`config.mk`:
```
export PLATFORM = ihp-sg13g2
export DESIGN_NAME = ram_init_sequencer
export DESIGN_NICKNAME = d
export VERILOG_FILES = /design/src/rtl/ram_init_sequencer.sv
export SDC_FILE = /design/constraint.sdc
export NUM_CORES = 1
export LEC_CHECK = 0
export ABC_AREA = 1
export BUFFER_PORTS_ARGS = -buffer_cell sg13g2_buf_2
export CAP_MARGIN = 20
export CORE_ASPECT_RATIO = 1.25
export CORE_UTILIZATION = 41
export CTS_CLUSTER_DIAMETER = 120
export DETAILED_ROUTE_END_ITERATION = 6
export MAX_ROUTING_LAYER = Metal4
export PLACE_DENSITY = 0.77
export REMOVE_ABC_BUFFERS = 1
export SLEW_MARGIN = 10
export SYNTH_ARGS = -nofsm -noshare
export SYNTH_HDL_FRONTEND = slang
export SYNTH_SLANG_ARGS = --single-unit
```
`constraint.sdc`:
```
create_clock -name clk -period 1.2 [get_ports clk]
set_input_delay 0.06 -clock clk [delete_from_list [all_inputs] [get_ports clk]]
set_output_delay 0.06 -clock clk [all_outputs]
set_load 0.1 [all_outputs]
```
`src/rtl/ram_init_sequencer.sv`:
```
// Zero-initialisation sequencer: sweeps one shared write port over NUM_CLIENTS RAMs
// during the reset window, honouring per-client backpressure and reporting busy/done/abort.
module ram_init_sequencer #(
    parameter int                    NUM_CLIENTS = 4,
    parameter int                    ENTRY_NUM   = 1024,
    parameter int                    DATA_WIDTH  = 64,
    parameter logic [DATA_WIDTH-1:0] INIT_VALUE  = '0,
    localparam int                   AW          = $clog2(ENTRY_NUM),
    localparam int                   CW          = (NUM_CLIENTS > 1) ? $clog2(NUM_CLIENTS) : 1
) (
    input  logic                   clk,
    input  logic                   rst,
    input  logic                   initReq,
    input  logic [NUM_CLIENTS-1:0] wrReady,
    output logic [NUM_CLIENTS-1:0] we,
    output logic [AW-1:0]          wrAddr,
    output logic [DATA_WIDTH-1:0]  wrData,
    output logic                   busy,
    output logic                   done,
    output logic                   abort
);

    typedef enum logic [1:0] {
        ST_IDLE  = 2'd0,
        ST_SWEEP = 2'd1,
        ST_DONE  = 2'd2
    } state_t;

    localparam logic [AW-1:0] LAST_ADDR   = AW'(ENTRY_NUM - 1);
    localparam logic [CW-1:0] LAST_CLIENT = CW'(NUM_CLIENTS - 1);

    state_t                   state_r;
    state_t                   next_state_s;
    logic [CW-1:0]            client_r;
    logic [CW-1:0]            next_client_s;
    logic [AW-1:0]            addr_r;
    logic [AW-1:0]            next_addr_s;
    logic                     abort_r;
    logic                     next_abort_s;
    logic [NUM_CLIENTS-1:0]   client_dec_s;
    logic                     sel_ready_s;

    // One-hot decode of the current client and selection of its ready bit
    always_comb begin
        client_dec_s = '0;
        sel_ready_s  = 1'b0;
        for (int i = 0; i < NUM_CLIENTS; i++) begin
            client_dec_s[i] = (client_r == CW'(i));
            sel_ready_s     = sel_ready_s | (client_dec_s[i] & wrReady[i]);
        end
    end

    // State, counter and abort-pulse registers; rst overrides everything
    always_ff @(posedge clk) begin
        if (rst) begin
            state_r  <= ST_IDLE;
            client_r <= '0;
            addr_r   <= '0;
            abort_r  <= 1'b0;
        end else begin
            state_r  <= next_state_s;
            client_r <= next_client_s;
            addr_r   <= next_addr_s;
            abort_r  <= next_abort_s;
        end
    end

    // Next-state logic; a dropped initReq outranks write-acceptance bookkeeping
    always_comb begin
        next_state_s  = state_r;
        next_client_s = client_r;
        next_addr_s   = addr_r;
        next_abort_s  = 1'b0;
        case (state_r)
            ST_IDLE: begin
                if (initReq) begin
                    next_state_s  = ST_SWEEP;
                    next_client_s = '0;
                    next_addr_s   = '0;
                end else begin
                    next_state_s  = ST_IDLE;
                end
            end
            ST_SWEEP: begin
                if (!initReq) begin
                    next_state_s  = ST_IDLE;
                    next_client_s = '0;
                    next_addr_s   = '0;
                    next_abort_s  = 1'b1;
                end else if (sel_ready_s) begin
                    if (addr_r != LAST_ADDR) begin
                        next_addr_s = addr_r + AW'(1);
                    end else if (client_r != LAST_CLIENT) begin
                        next_addr_s   = '0;
                        next_client_s = client_r + CW'(1);
                    end else begin
                        next_state_s = ST_DONE;
                    end
                end else begin
                    next_state_s = ST_SWEEP;
                end
            end
            ST_DONE: begin
                next_state_s = ST_DONE;
            end
            default: begin
                next_state_s  = ST_IDLE;
                next_client_s = '0;
                next_addr_s   = '0;
            end
        endcase
    end

    // Output decode straight from registered state (no extra pipeline stage)
    always_comb begin
        we     = '0;
        wrAddr = '0;
        if (state_r == ST_SWEEP) begin
            we     = client_dec_s;
            wrAddr = addr_r;
        end else begin
            we     = '0;
            wrAddr = '0;
        end
    end

    assign wrData = INIT_VALUE;
    assign busy   = (state_r == ST_SWEEP);
    assign done   = (state_r == ST_DONE);
    assign abort  = abort_r;

endmodule
```
==> results.json, run 1 <==
{
  "grt_start_max_net_pins": 9,
  "layout.cell_area.non_filler_um2": 3040,
  "grt_setup_unrepaired": "yes",
  "core_um2": 5300,
  "p_clk_share_pct": 17.7,
  "holdWs_ps": 21.3,
  "first_global_vias": 1259,
  "setup.reg_to_reg.worst_slack_ps": -40,
  "die_h_um": 119,
  "max_clock_freq_ghz": 0.810,
  "critPathArrivalTime_ps": 1300,
  "post-route-drc-count": 0,
  "dp_hpwl_um": 4470,
  "flip_flop_and_latch_count_after_synthesis": 15,
  "fin_total_pwr_mw": 1.54,
  "criticalPathCategory": "flip-flop to flip-flop",
  "crit_path_end": "addr_r[2]",
  "initial_antenna_violation_count": 0,
  "critical_path.cell_chain": "inv_2, nor3_2, nand3_1, nor3_2, nand3_1, nand2_2, nand2_2, nand2_1, nor2b_2",
  "synth_simple_gate_area_share_pct": 37.3,
  "cp_num_cells": 9,
  "htreeDepth": 2,
  "syn_avg_cell_area_um2": 10.6,
  "final_hold_viol_count": 0,
  "synthesis.instances": 218,
  "drt_iter0_markers": 47,
  "placed_cell_area_um2": 2750,
  "power_density_nw_per_um2": 506,
  "clock_skew_ps": 4.18,
  "detailed_routing_iterations_pass_1": 4,
  "critical-path-slowest-cell": "dfrbpq_1",
  "outcome": "finished, violations left",
  "p_int_mw": 0.905,
  "synth_top_area_share_pct": 31.8,
  "grt_first_pass_wirelength_um": 8140,
  "switchingPower_mw": 0.634,
  "yosys.area.top_type": "dfrbpq_1",
  "grt.overflow.total": 0,
  "switching_share_pct": 41.2,
  "gp_routability_congestion": 0.709,
  "via_count": 1242,
  "max_cap_violations": 0,
  "critical_path.n_buffers_inverters": 1,
  "groute.usage.overall_pct": 8.66,
  "wirelength_um": 5460,
  "antenna_left": 0,
  "critPathTopFamily": "simple AND/OR/NAND/NOR gates",
  "floorplan.rows": 21,
  "synth-compound-area-share_pct": 3.93,
  "power.static_leakage_nw": 146,
  "clock_sink_count": 15,
  "violated_checks": "setup timing",
  "cts-hold-fix-buffers": 0,
  "timing.reg2reg.worst_path_depth": 9,
  "detail_route.vias_per_cell": 4.34,
  "route.detailed.wl_per_inst_um": 19.1,
  "hp-start": "initReq",
  "fin_worst_setup_slack_ps": -35.0,
  "synth_comb_area_leader": "simple AND/OR/NAND/NOR gates",
  "die_area_um2": 12100,
  "p_comb_share_pct": 36.5,
  "pre_cts_slack_ps": -28.2,
  "tightest_slew_ps": 216,
  "timing.critical_path.fanout_max": 8,
  "finalWorstPathRequiredPeriod_ps": 1240,
  "crit_path_start_kind": "flip-flop",
  "cts.path.max_buffers": 2,
  "min_path_type": "input pin to flip-flop",
  "cts-buffers-inserted": 5,
  "ys_types": 21,
  "number_of_tapcells": 0,
  "tritoncts": "built",
  "place.port_buffers": 23,
  "pwr-share-seq_pct": 45.8,
  "num-nets-final": 294,
  "endpoint_kind": "flip-flop",
  "setup_viol": 5,
  "crit_path_start": "addr_r[2]",
  "period_share_pct": 103,
  "synth-xor-area-share_pct": 0,
  "synth_flop_cell": "dfrbpq_1",
  "final_max_slew_viol_count": 0,
  "critical_path.reg2reg.startpoint": "addr_r[2]",
  "yosysSeqAreaShare_pct": 31.8,
  "cts.clk_slew.worst_paths_ps": 40,
  "fraction_of_synthesized_area_in_multiplexers_pct": 0,
  "worst_skew_pair.late_latency_ps": 180,
  "synth_area_um2": 2310,
  "syn2layout_area_growth_pct": 31.7,
  "pins_over_their_fanout_limit": 0,
  "timing.slew.headroom_pct": 91.4,
  "ir_worst_vdd_mv": 4.25,
  "die_w_um": 102,
  "final_layout_size_suffix_gt1_share_pct": 23.4,
  "initial_utilization_pct": 43.6,
  "critPathMaxStageDelay_ps": 190,
  "largest_cells_by_area_after_synthesis": "dfrbpq_1 (32%), buf_1 (20%), nand2_1 (9.7%)",
  "r2r_end": "addr_r[2]",
  "io-pin-count": 88,
  "cts_root_buf": "buf_4",
  "n_antenna_cell": 0,
  "yosysWarningCount": 1,
  "cp_data_required_time_ps": 1260
}
[worst min-delay path by stage]
stage,endpoint,slack (ps),depth (start not counted)
3_5_place_dp,abort,210,2
6_report,abort,20,2
2_1_floorplan,addr_r[5],110,1
4_1_cts,abort,20,2
5_1_grt,abort,10,2
3_3_place_gp,abort,210,2
[power groups by stage]
stage	logic (mW)	clock network (mW)	registers [mW]
floorplan	0.483	0	0.711
global placement	0.532	0	0.709
detailed placement	0.534	0	0.710
CTS	0.538	0.280	0.704
global route	0.588	0.310	0.705
finish	0.562	0.272	0.704
[layout make-up]
| cell class | instances | area [um2] |
|---|---|---|
| clock buffer | 5 | 72.6 |
| clock inverter | 1 | 5.44 |
| fill | 335 | 2260 |
| inverter | 21 | 125 |
| multi-input combinational | 114 | 1050 |
| sequential | 15 | 738 |
| tie | 79 | 573 |
| timing repair buffer | 51 | 479 |
[kinds of logic after synthesis]
logic type / Yosys count
compound gates: 10
simple gates: 104
flops: 15
other cells: 2
buf+inv: 87
[layout by cell type, fill, tap and decap left out, types with 3 or more instances in the layout]
| cell | n |
|---|---|
| a21oi_2 | 4 |
| dfrbpq_1 | 13 |
| inv_2 | 6 |
| tiehi | 15 |
| nor2_2 | 5 |
| buf_2 | 21 |
| nor3_2 | 4 |
| nor2_1 | 25 |
| nand2_2 | 10 |
| nor3_1 | 8 |
| nand3_1 | 19 |
| tielo | 64 |
| nand2_1 | 24 |
| buf_1 | 24 |
| buf_4 | 8 |
| buf_8 | 3 |
| a21oi_1 | 5 |
| inv_1 | 16 |
[per-stage QoR]
stage          utilization, %  TNS, ps  cells
2_1_floorplan               -   -13360    229
3_3_place_gp             51.8    -7.30    273
3_5_place_dp             51.8    -51.7    273
4_1_cts                  54.6    -18.6    284
5_1_grt                  57.4    -1260    286
6_report                 57.4     -117    286
[registers in the layout (all words and copies together), names as in the netlist]
register	flops
addr_r	10
client_r	2
state_r	2
abort	1
[cell usage after synthesis, types with 2 or more instances]
library cell	instances
inv_1	17
nor2_1	29
buf_1	65
nor3_2	2
nand2_1	31
a21oi_1	9
inv_2	4
nor3_1	10
nand3_1	19
nand2_2	3
dfrbpq_1	15
and2_1	2
nor2b_1	4
[timing repair]
item,in CTS,in global routing
pin swaps,1,2
setup buffers,5,3
gates resized for setup,8,25
setup endpoints to repair,11,22
[per-layer routing]
| layer | up-vias | global-route usage, % | wire length, um |
|---|---|---|---|
| Metal1 | 687 | - | - |
| Metal2 | 531 | 16.6 | 3170 |
| Metal3 | 24 | 9.06 | 2150 |
| Metal4 | 0 | 0.165 | 148 |
| Metal5 | - | - | 0 |
Power figures use the tool's default switching activity.
==> run 2: changes to the inputs <==
--- a/config.mk
+++ b/config.mk
@@ -14,7 +14,6 @@
 export DETAILED_ROUTE_END_ITERATION = 6
 export MAX_ROUTING_LAYER = Metal4
 export PLACE_DENSITY = 0.77
-export REMOVE_ABC_BUFFERS = 1
 export SLEW_MARGIN = 10
 export SYNTH_ARGS = -nofsm -noshare
 export SYNTH_HDL_FRONTEND = slang
==> run 2 against run 1 <==
  * The run still ends with setup timing unresolved
  * Combinational power is essentially flat
  * Clock power grew 9.9%
  * Clock skew grew 3.2 ps
  * Worst setup slack lost 10 ps
  * Power grew 1.8%
  * Global-route usage shrank 0.69 points
  * Worst hold slack lost 2.6 ps
  * Non-clock buffer count grew 1
  * Count of clock-buffer cells in the layout grew 2
  * Cell count grew 1.0%
  * Largest power group unchanged
  * Highest routed layer unchanged
==> results.json, run 2 (synthesis gave the netlist of run 1 again) <==
{
  "outcome": "finished, violations left",
  "violated_checks": "setup timing",
  "regMostFlops": "addr_r",
  "die_h_um": 119,
  "setup.reg_to_reg.worst_slack_ps": -50,
  "hold_path_depth": 2,
  "cts.path.max_buffers": 2,
  "dp_hpwl_um": 4330,
  "fin_cells": 289,
  "clock_skew_ps": 7.36,
  "wirelength_um": 5090,
  "n_antenna_cell": 0,
  "num-nets-final": 295,
  "worst_skew_pair.late_latency_ps": 180,
  "clock_sink_count": 15,
  "initial_antenna_violation_count": 0,
  "most_common_cell_after_layout_fill_and_taps_aside": "tielo",
  "die_area_um2": 12100,
  "tightest_slew_ps": 222,
  "antenna_left": 0,
  "final_max_slew_viol_count": 0,
  "cts.clk_slew.worst_paths_ps": 40,
  "commonest_cells_after_routing_fill_and_taps_aside": "tielo (64), buf_1 (29), nand2_1 (28)",
  "holdWs_ps": 18.7,
  "crit_path_start_kind": "flip-flop",
  "detail_route.vias_per_cell": 4.15,
  "cts_root_buf": "buf_4",
  "grt_setup_unrepaired": "yes",
  "io-pin-count": 88,
  "initial_utilization_pct": 43.6,
  "floorplan.rows": 21,
  "placed_cell_area_um2": 2850,
  "timing.reg2reg.worst_path_depth": 10,
  "criticalPathCategory": "flip-flop to flip-flop",
  "largest_registers": "addr_r x10, client_r x2, state_r x2",
  "critical-path-slowest-cell": "dfrbpq_2",
  "final_layout_size_suffix_gt1_share_pct": 26.0,
  "fin_total_pwr_mw": 1.57,
  "grt.overflow.total": 0,
  "place.port_buffers": 23,
  "core_um2": 5300,
  "layout.cell_area.non_filler_um2": 3030,
  "critical_path.cell_chain": "nand2_2, nor3_2, buf_1, nand4_1, nor3_2, nand3_1, nand2_2, nand2_1, nand2_1, nor2b_2",
  "groute.usage.overall_pct": 7.97,
  "gp_routability_congestion": 0.652,
  "critPathMaxStageDelay_ps": 190,
  "die_w_um": 102,
  "power.static_leakage_nw": 145,
  "ir_worst_vdd_mv": 5.32,
  "pins_over_their_fanout_limit": 0,
  "finalWorstPathRequiredPeriod_ps": 1250,
  "fin_worst_setup_slack_ps": -45.4,
  "syn2layout_area_growth_pct": 31.3,
  "min_path_type": "input pin to flip-flop",
  "endpoint_kind": "flip-flop",
  "max_reg_flops": 10,
  "tritoncts": "built",
  "number_of_tapcells": 0,
  "period_share_pct": 104,
  "via_count": 1199,
  "detailed_routing_iterations_pass_1": 4,
  "htreeDepth": 2,
  "setup_viol": 7,
  "cp_data_required_time_ps": 1270,
  "grt_first_pass_wirelength_um": 7550,
  "max_cap_violations": 0,
  "cts-buffers-inserted": 5,
  "utilization_pct": 57.2,
  "final_hold_viol_count": 0,
  "grt_start_max_net_pins": 9,
  "first_global_vias": 1239,
  "drt_iter0_markers": 72,
  "max_clock_freq_ghz": 0.803,
  "power_density_nw_per_um2": 517,
  "placed_cells": 277,
  "timing.critical_path.fanout_max": 6,
  "critPathArrivalTime_ps": 1310,
  "route.detailed.wl_per_inst_um": 17.6,
  "post-route-drc-count": 0,
  "timing.slew.headroom_pct": 91.2
}
run 2: changes by cell type in the layout (fill, tap and decap cells not counted), sizes merged:
cell | before | now
buf | 56 | 59
run 2: layout make-up:
cell class / instances / area [um2]
tie cells: 79 / 573
clock buffers: 7 / 87.1
fillers: 334 / 2260
repair buffers: 52 / 423
clock inverters: 1 / 5.44
multi-input cells: 114 / 1070
flip-flops and latches: 15 / 744
inverters: 21 / 134
run 2: stage by stage:
stage / setup TNS [ps] / worst slack [ps]
final: -210 / -45.4
after global routing: -1240 / -142
after CTS: 0 / 3.24
after detailed placement: -2.45 / -2.45
after global placement: 0 / 26.7
after floorplan: -485 / -78.9
run 2: what timing repair did:
action                     CTS  global route
hold buffers                 0             0
pin swaps                    2             5
gates resized for setup      2            15
setup buffers                1             3
setup endpoints to repair    5            14
run 2: worst paths after layout:
path,startpoint,to
max,addr_r[1],addr_r[4]
min,initReq,abort
max reg2reg,addr_r[1],addr_r[4]
min reg2reg,addr_r[7],addr_r[7]
run 2: critical path: cells and delay by family (launching register included):
kind / cells / cell delay (ps)
simple gates: 9 / 840
buf+inv: 1 / 90
flops: 1 / 190
run 2: report_power, final:
part	switching, mW	internal [mW]
Combinational	0.509	0.0540
Clock	0.125	0.174
Sequential	0.00740	0.698
run 2: routing by layer:
layer	vias to the layer above	share of wire (%)	wire length (um)	GRT usage (%)
Metal2	496	58	2960	15.5
Metal1	691	-	-	-
Metal3	12	40	2060	8.29
Metal4	0	1.4	70	0
Metal5	-	0	0	-
==> run 3: changes to the inputs <==
--- a/config.mk
+++ b/config.mk
@@ -14,6 +14,7 @@
 export DETAILED_ROUTE_END_ITERATION = 6
 export MAX_ROUTING_LAYER = Metal4
 export PLACE_DENSITY = 0.77
+export SETUP_SLACK_MARGIN = 0.1
 export SLEW_MARGIN = 10
 export SYNTH_ARGS = -nofsm -noshare
 export SYNTH_HDL_FRONTEND = slang
==> run 3 against run 2 <==
  * The run still ends with setup timing unresolved
  * Critical path depth increased by 2
  * Clock skew decreased by 2.9 ps
  * Combinational power increased by 7.6%
  * Non-clock buffer count increased by 17
  * Highest routed layer unchanged
==> results.json, run 3 (synthesis gave the netlist of run 1 again) <==
{
  "gp_routability_congestion": 0.659,
  "regMostFlops": "addr_r",
  "core_um2": 5300,
  "first_global_vias": 1276,
  "groute.usage.overall_pct": 8.71,
  "period_share_pct": 105,
  "place.port_buffers": 23,
  "setup_viol": 4,
  "worst_skew_pair.late_latency_ps": 180,
  "clock_skew_ps": 4.47,
  "wirelength_um": 5700,
  "fin_cells": 306,
  "routed.top_layer": "Metal4",
  "grt_first_pass_wirelength_um": 8170,
  "initial_utilization_pct": 43.6,
  "die_area_um2": 12100,
  "io-pin-count": 88,
  "commonest_cells_after_routing_fill_and_taps_aside": "tielo (64), buf_1 (41), nand2_1 (25)",
  "placed_cells": 275,
  "grt_start_max_net_pins": 9,
  "criticalPathCategory": "flip-flop to flip-flop",
  "tightest_slew_ps": 216,
  "cts-buffers-inserted": 5,
  "dp_hpwl_um": 4410,
  "n_antenna_cell": 0,
  "most_common_cell_after_layout_fill_and_taps_aside": "tielo",
  "detailed_routing_iterations_pass_1": 4,
  "num-nets-final": 312,
  "initial_antenna_violation_count": 0,
  "cts.clk_slew.worst_paths_ps": 40,
  "final_max_slew_viol_count": 0,
  "timing.critical_path.fanout_max": 4,
  "floorplan.rows": 21,
  "post-route-drc-count": 0,
  "number_of_tapcells": 0,
  "min_path_type": "input pin to flip-flop",
  "holdWs_ps": 13.9,
  "crit_path_start_kind": "flip-flop",
  "grt_setup_unrepaired": "yes",
  "route.detailed.wl_per_inst_um": 18.6,
  "cts.path.max_buffers": 2,
  "via_count": 1248,
  "final_hold_viol_count": 0,
  "detailroute.wirelength.metal4_um": 91,
  "pre_cts_slack_ps": -52.1,
  "fin_worst_setup_slack_ps": -56.4,
  "pins_over_their_fanout_limit": 0,
  "outcome": "finished, violations left",
  "wl_metal3_um": 2250,
  "power_density_nw_per_um2": 496,
  "die_w_um": 102,
  "max_reg_flops": 10,
  "wl_metal2_um": 3360,
  "cts_root_buf": "buf_4",
  "die_h_um": 119,
  "finalWorstPathRequiredPeriod_ps": 1260,
  "antenna_left": 0,
  "largest_registers": "addr_r x10, client_r x2, state_r x2",
  "critPathArrivalTime_ps": 1320,
  "max_cap_violations": 0,
  "drt_iter0_markers": 65,
  "max_clock_freq_ghz": 0.796,
  "power.static_leakage_nw": 139,
  "grt.overflow.total": 0,
  "tritoncts": "built",
  "timing.slew.headroom_pct": 91.4,
  "cp_data_required_time_ps": 1260,
  "endpoint_kind": "flip-flop",
  "ir_worst_vdd_mv": 3.95,
  "violated_checks": "setup timing",
  "final_layout_size_suffix_gt1_share_pct": 28.4,
  "syn2layout_area_growth_pct": 40.8,
  "htreeDepth": 2,
  "clock_sink_count": 15,
  "detail_route.vias_per_cell": 4.08
}
## run 3: metal layers
metal,global-route usage (%),vias to the layer above
Metal5,-,-
Metal3,8.64,16
Metal2,17.5,505
Metal4,0,0
Metal1,-,727
## run 3: critical path, stage by stage, from the launching register on
cell and delay, ps:
dfrbpq_2 200, buf_2 80, nand3_1 40, nand3_1 140, buf_1 100, buf_1 60, buf_1 60, buf_1 60
buf_1 70, buf_1 60, buf_2 70, or2_2 130, a21oi_1 60
## run 3: cell type report
type	instances	area (um2)
clock buffer	7	87.1
clock inverter	1	5.44
fill	310	2040
inverter	21	136
multi-input combinational	114	1090
sequential	15	746
tie	79	573
timing repair buffer	69	610
## run 3: where the power goes
part           total (mW)  switching, mW  internal, mW
logic               0.606          0.529        0.0768
registers           0.706        0.00799         0.698
clock network       0.302          0.128         0.174
total                1.61          0.665         0.949
## run 3: metrics by stage
stage | TNS, ps | total power, mW | instance area, um2 | utilization (%)
2_1_floorplan | -493 | 1.25 | 2970 | -
3_3_place_gp | -25.3 | 1.25 | 2850 | 53.9
3_5_place_dp | -242 | 1.26 | 2850 | 53.9
4_1_cts | 0 | 1.59 | 3160 | 59.6
5_1_grt | -1320 | 1.67 | 3250 | 61.4
6_report | -95.5 | 1.61 | 3250 | 61.4
## run 3: path summary, 6_finish.rpt
kind                                   from    endpoint  slack (ps)  cells after the start
worst max register to register  client_r[0]  state_r[1]         -60                     12
worst max-delay path            client_r[0]  state_r[1]         -60                     12
worst min register to register    addr_r[7]   addr_r[7]         330                      2
worst min-delay path                initReq       abort          10                      2
## run 3: timing repair
| item | 4_1_cts | 5_1_grt |
|---|---|---|
| resized for setup | 22 | 11 |
| hold endpoints to repair | 0 | 0 |
| endpoints found under the setup margin | 22 | 22 |
| pin swaps | 16 | 6 |
| gates cloned | 0 | 0 |
| setup buffers | 16 | 7 |
| hold buffers | 0 | 0 |
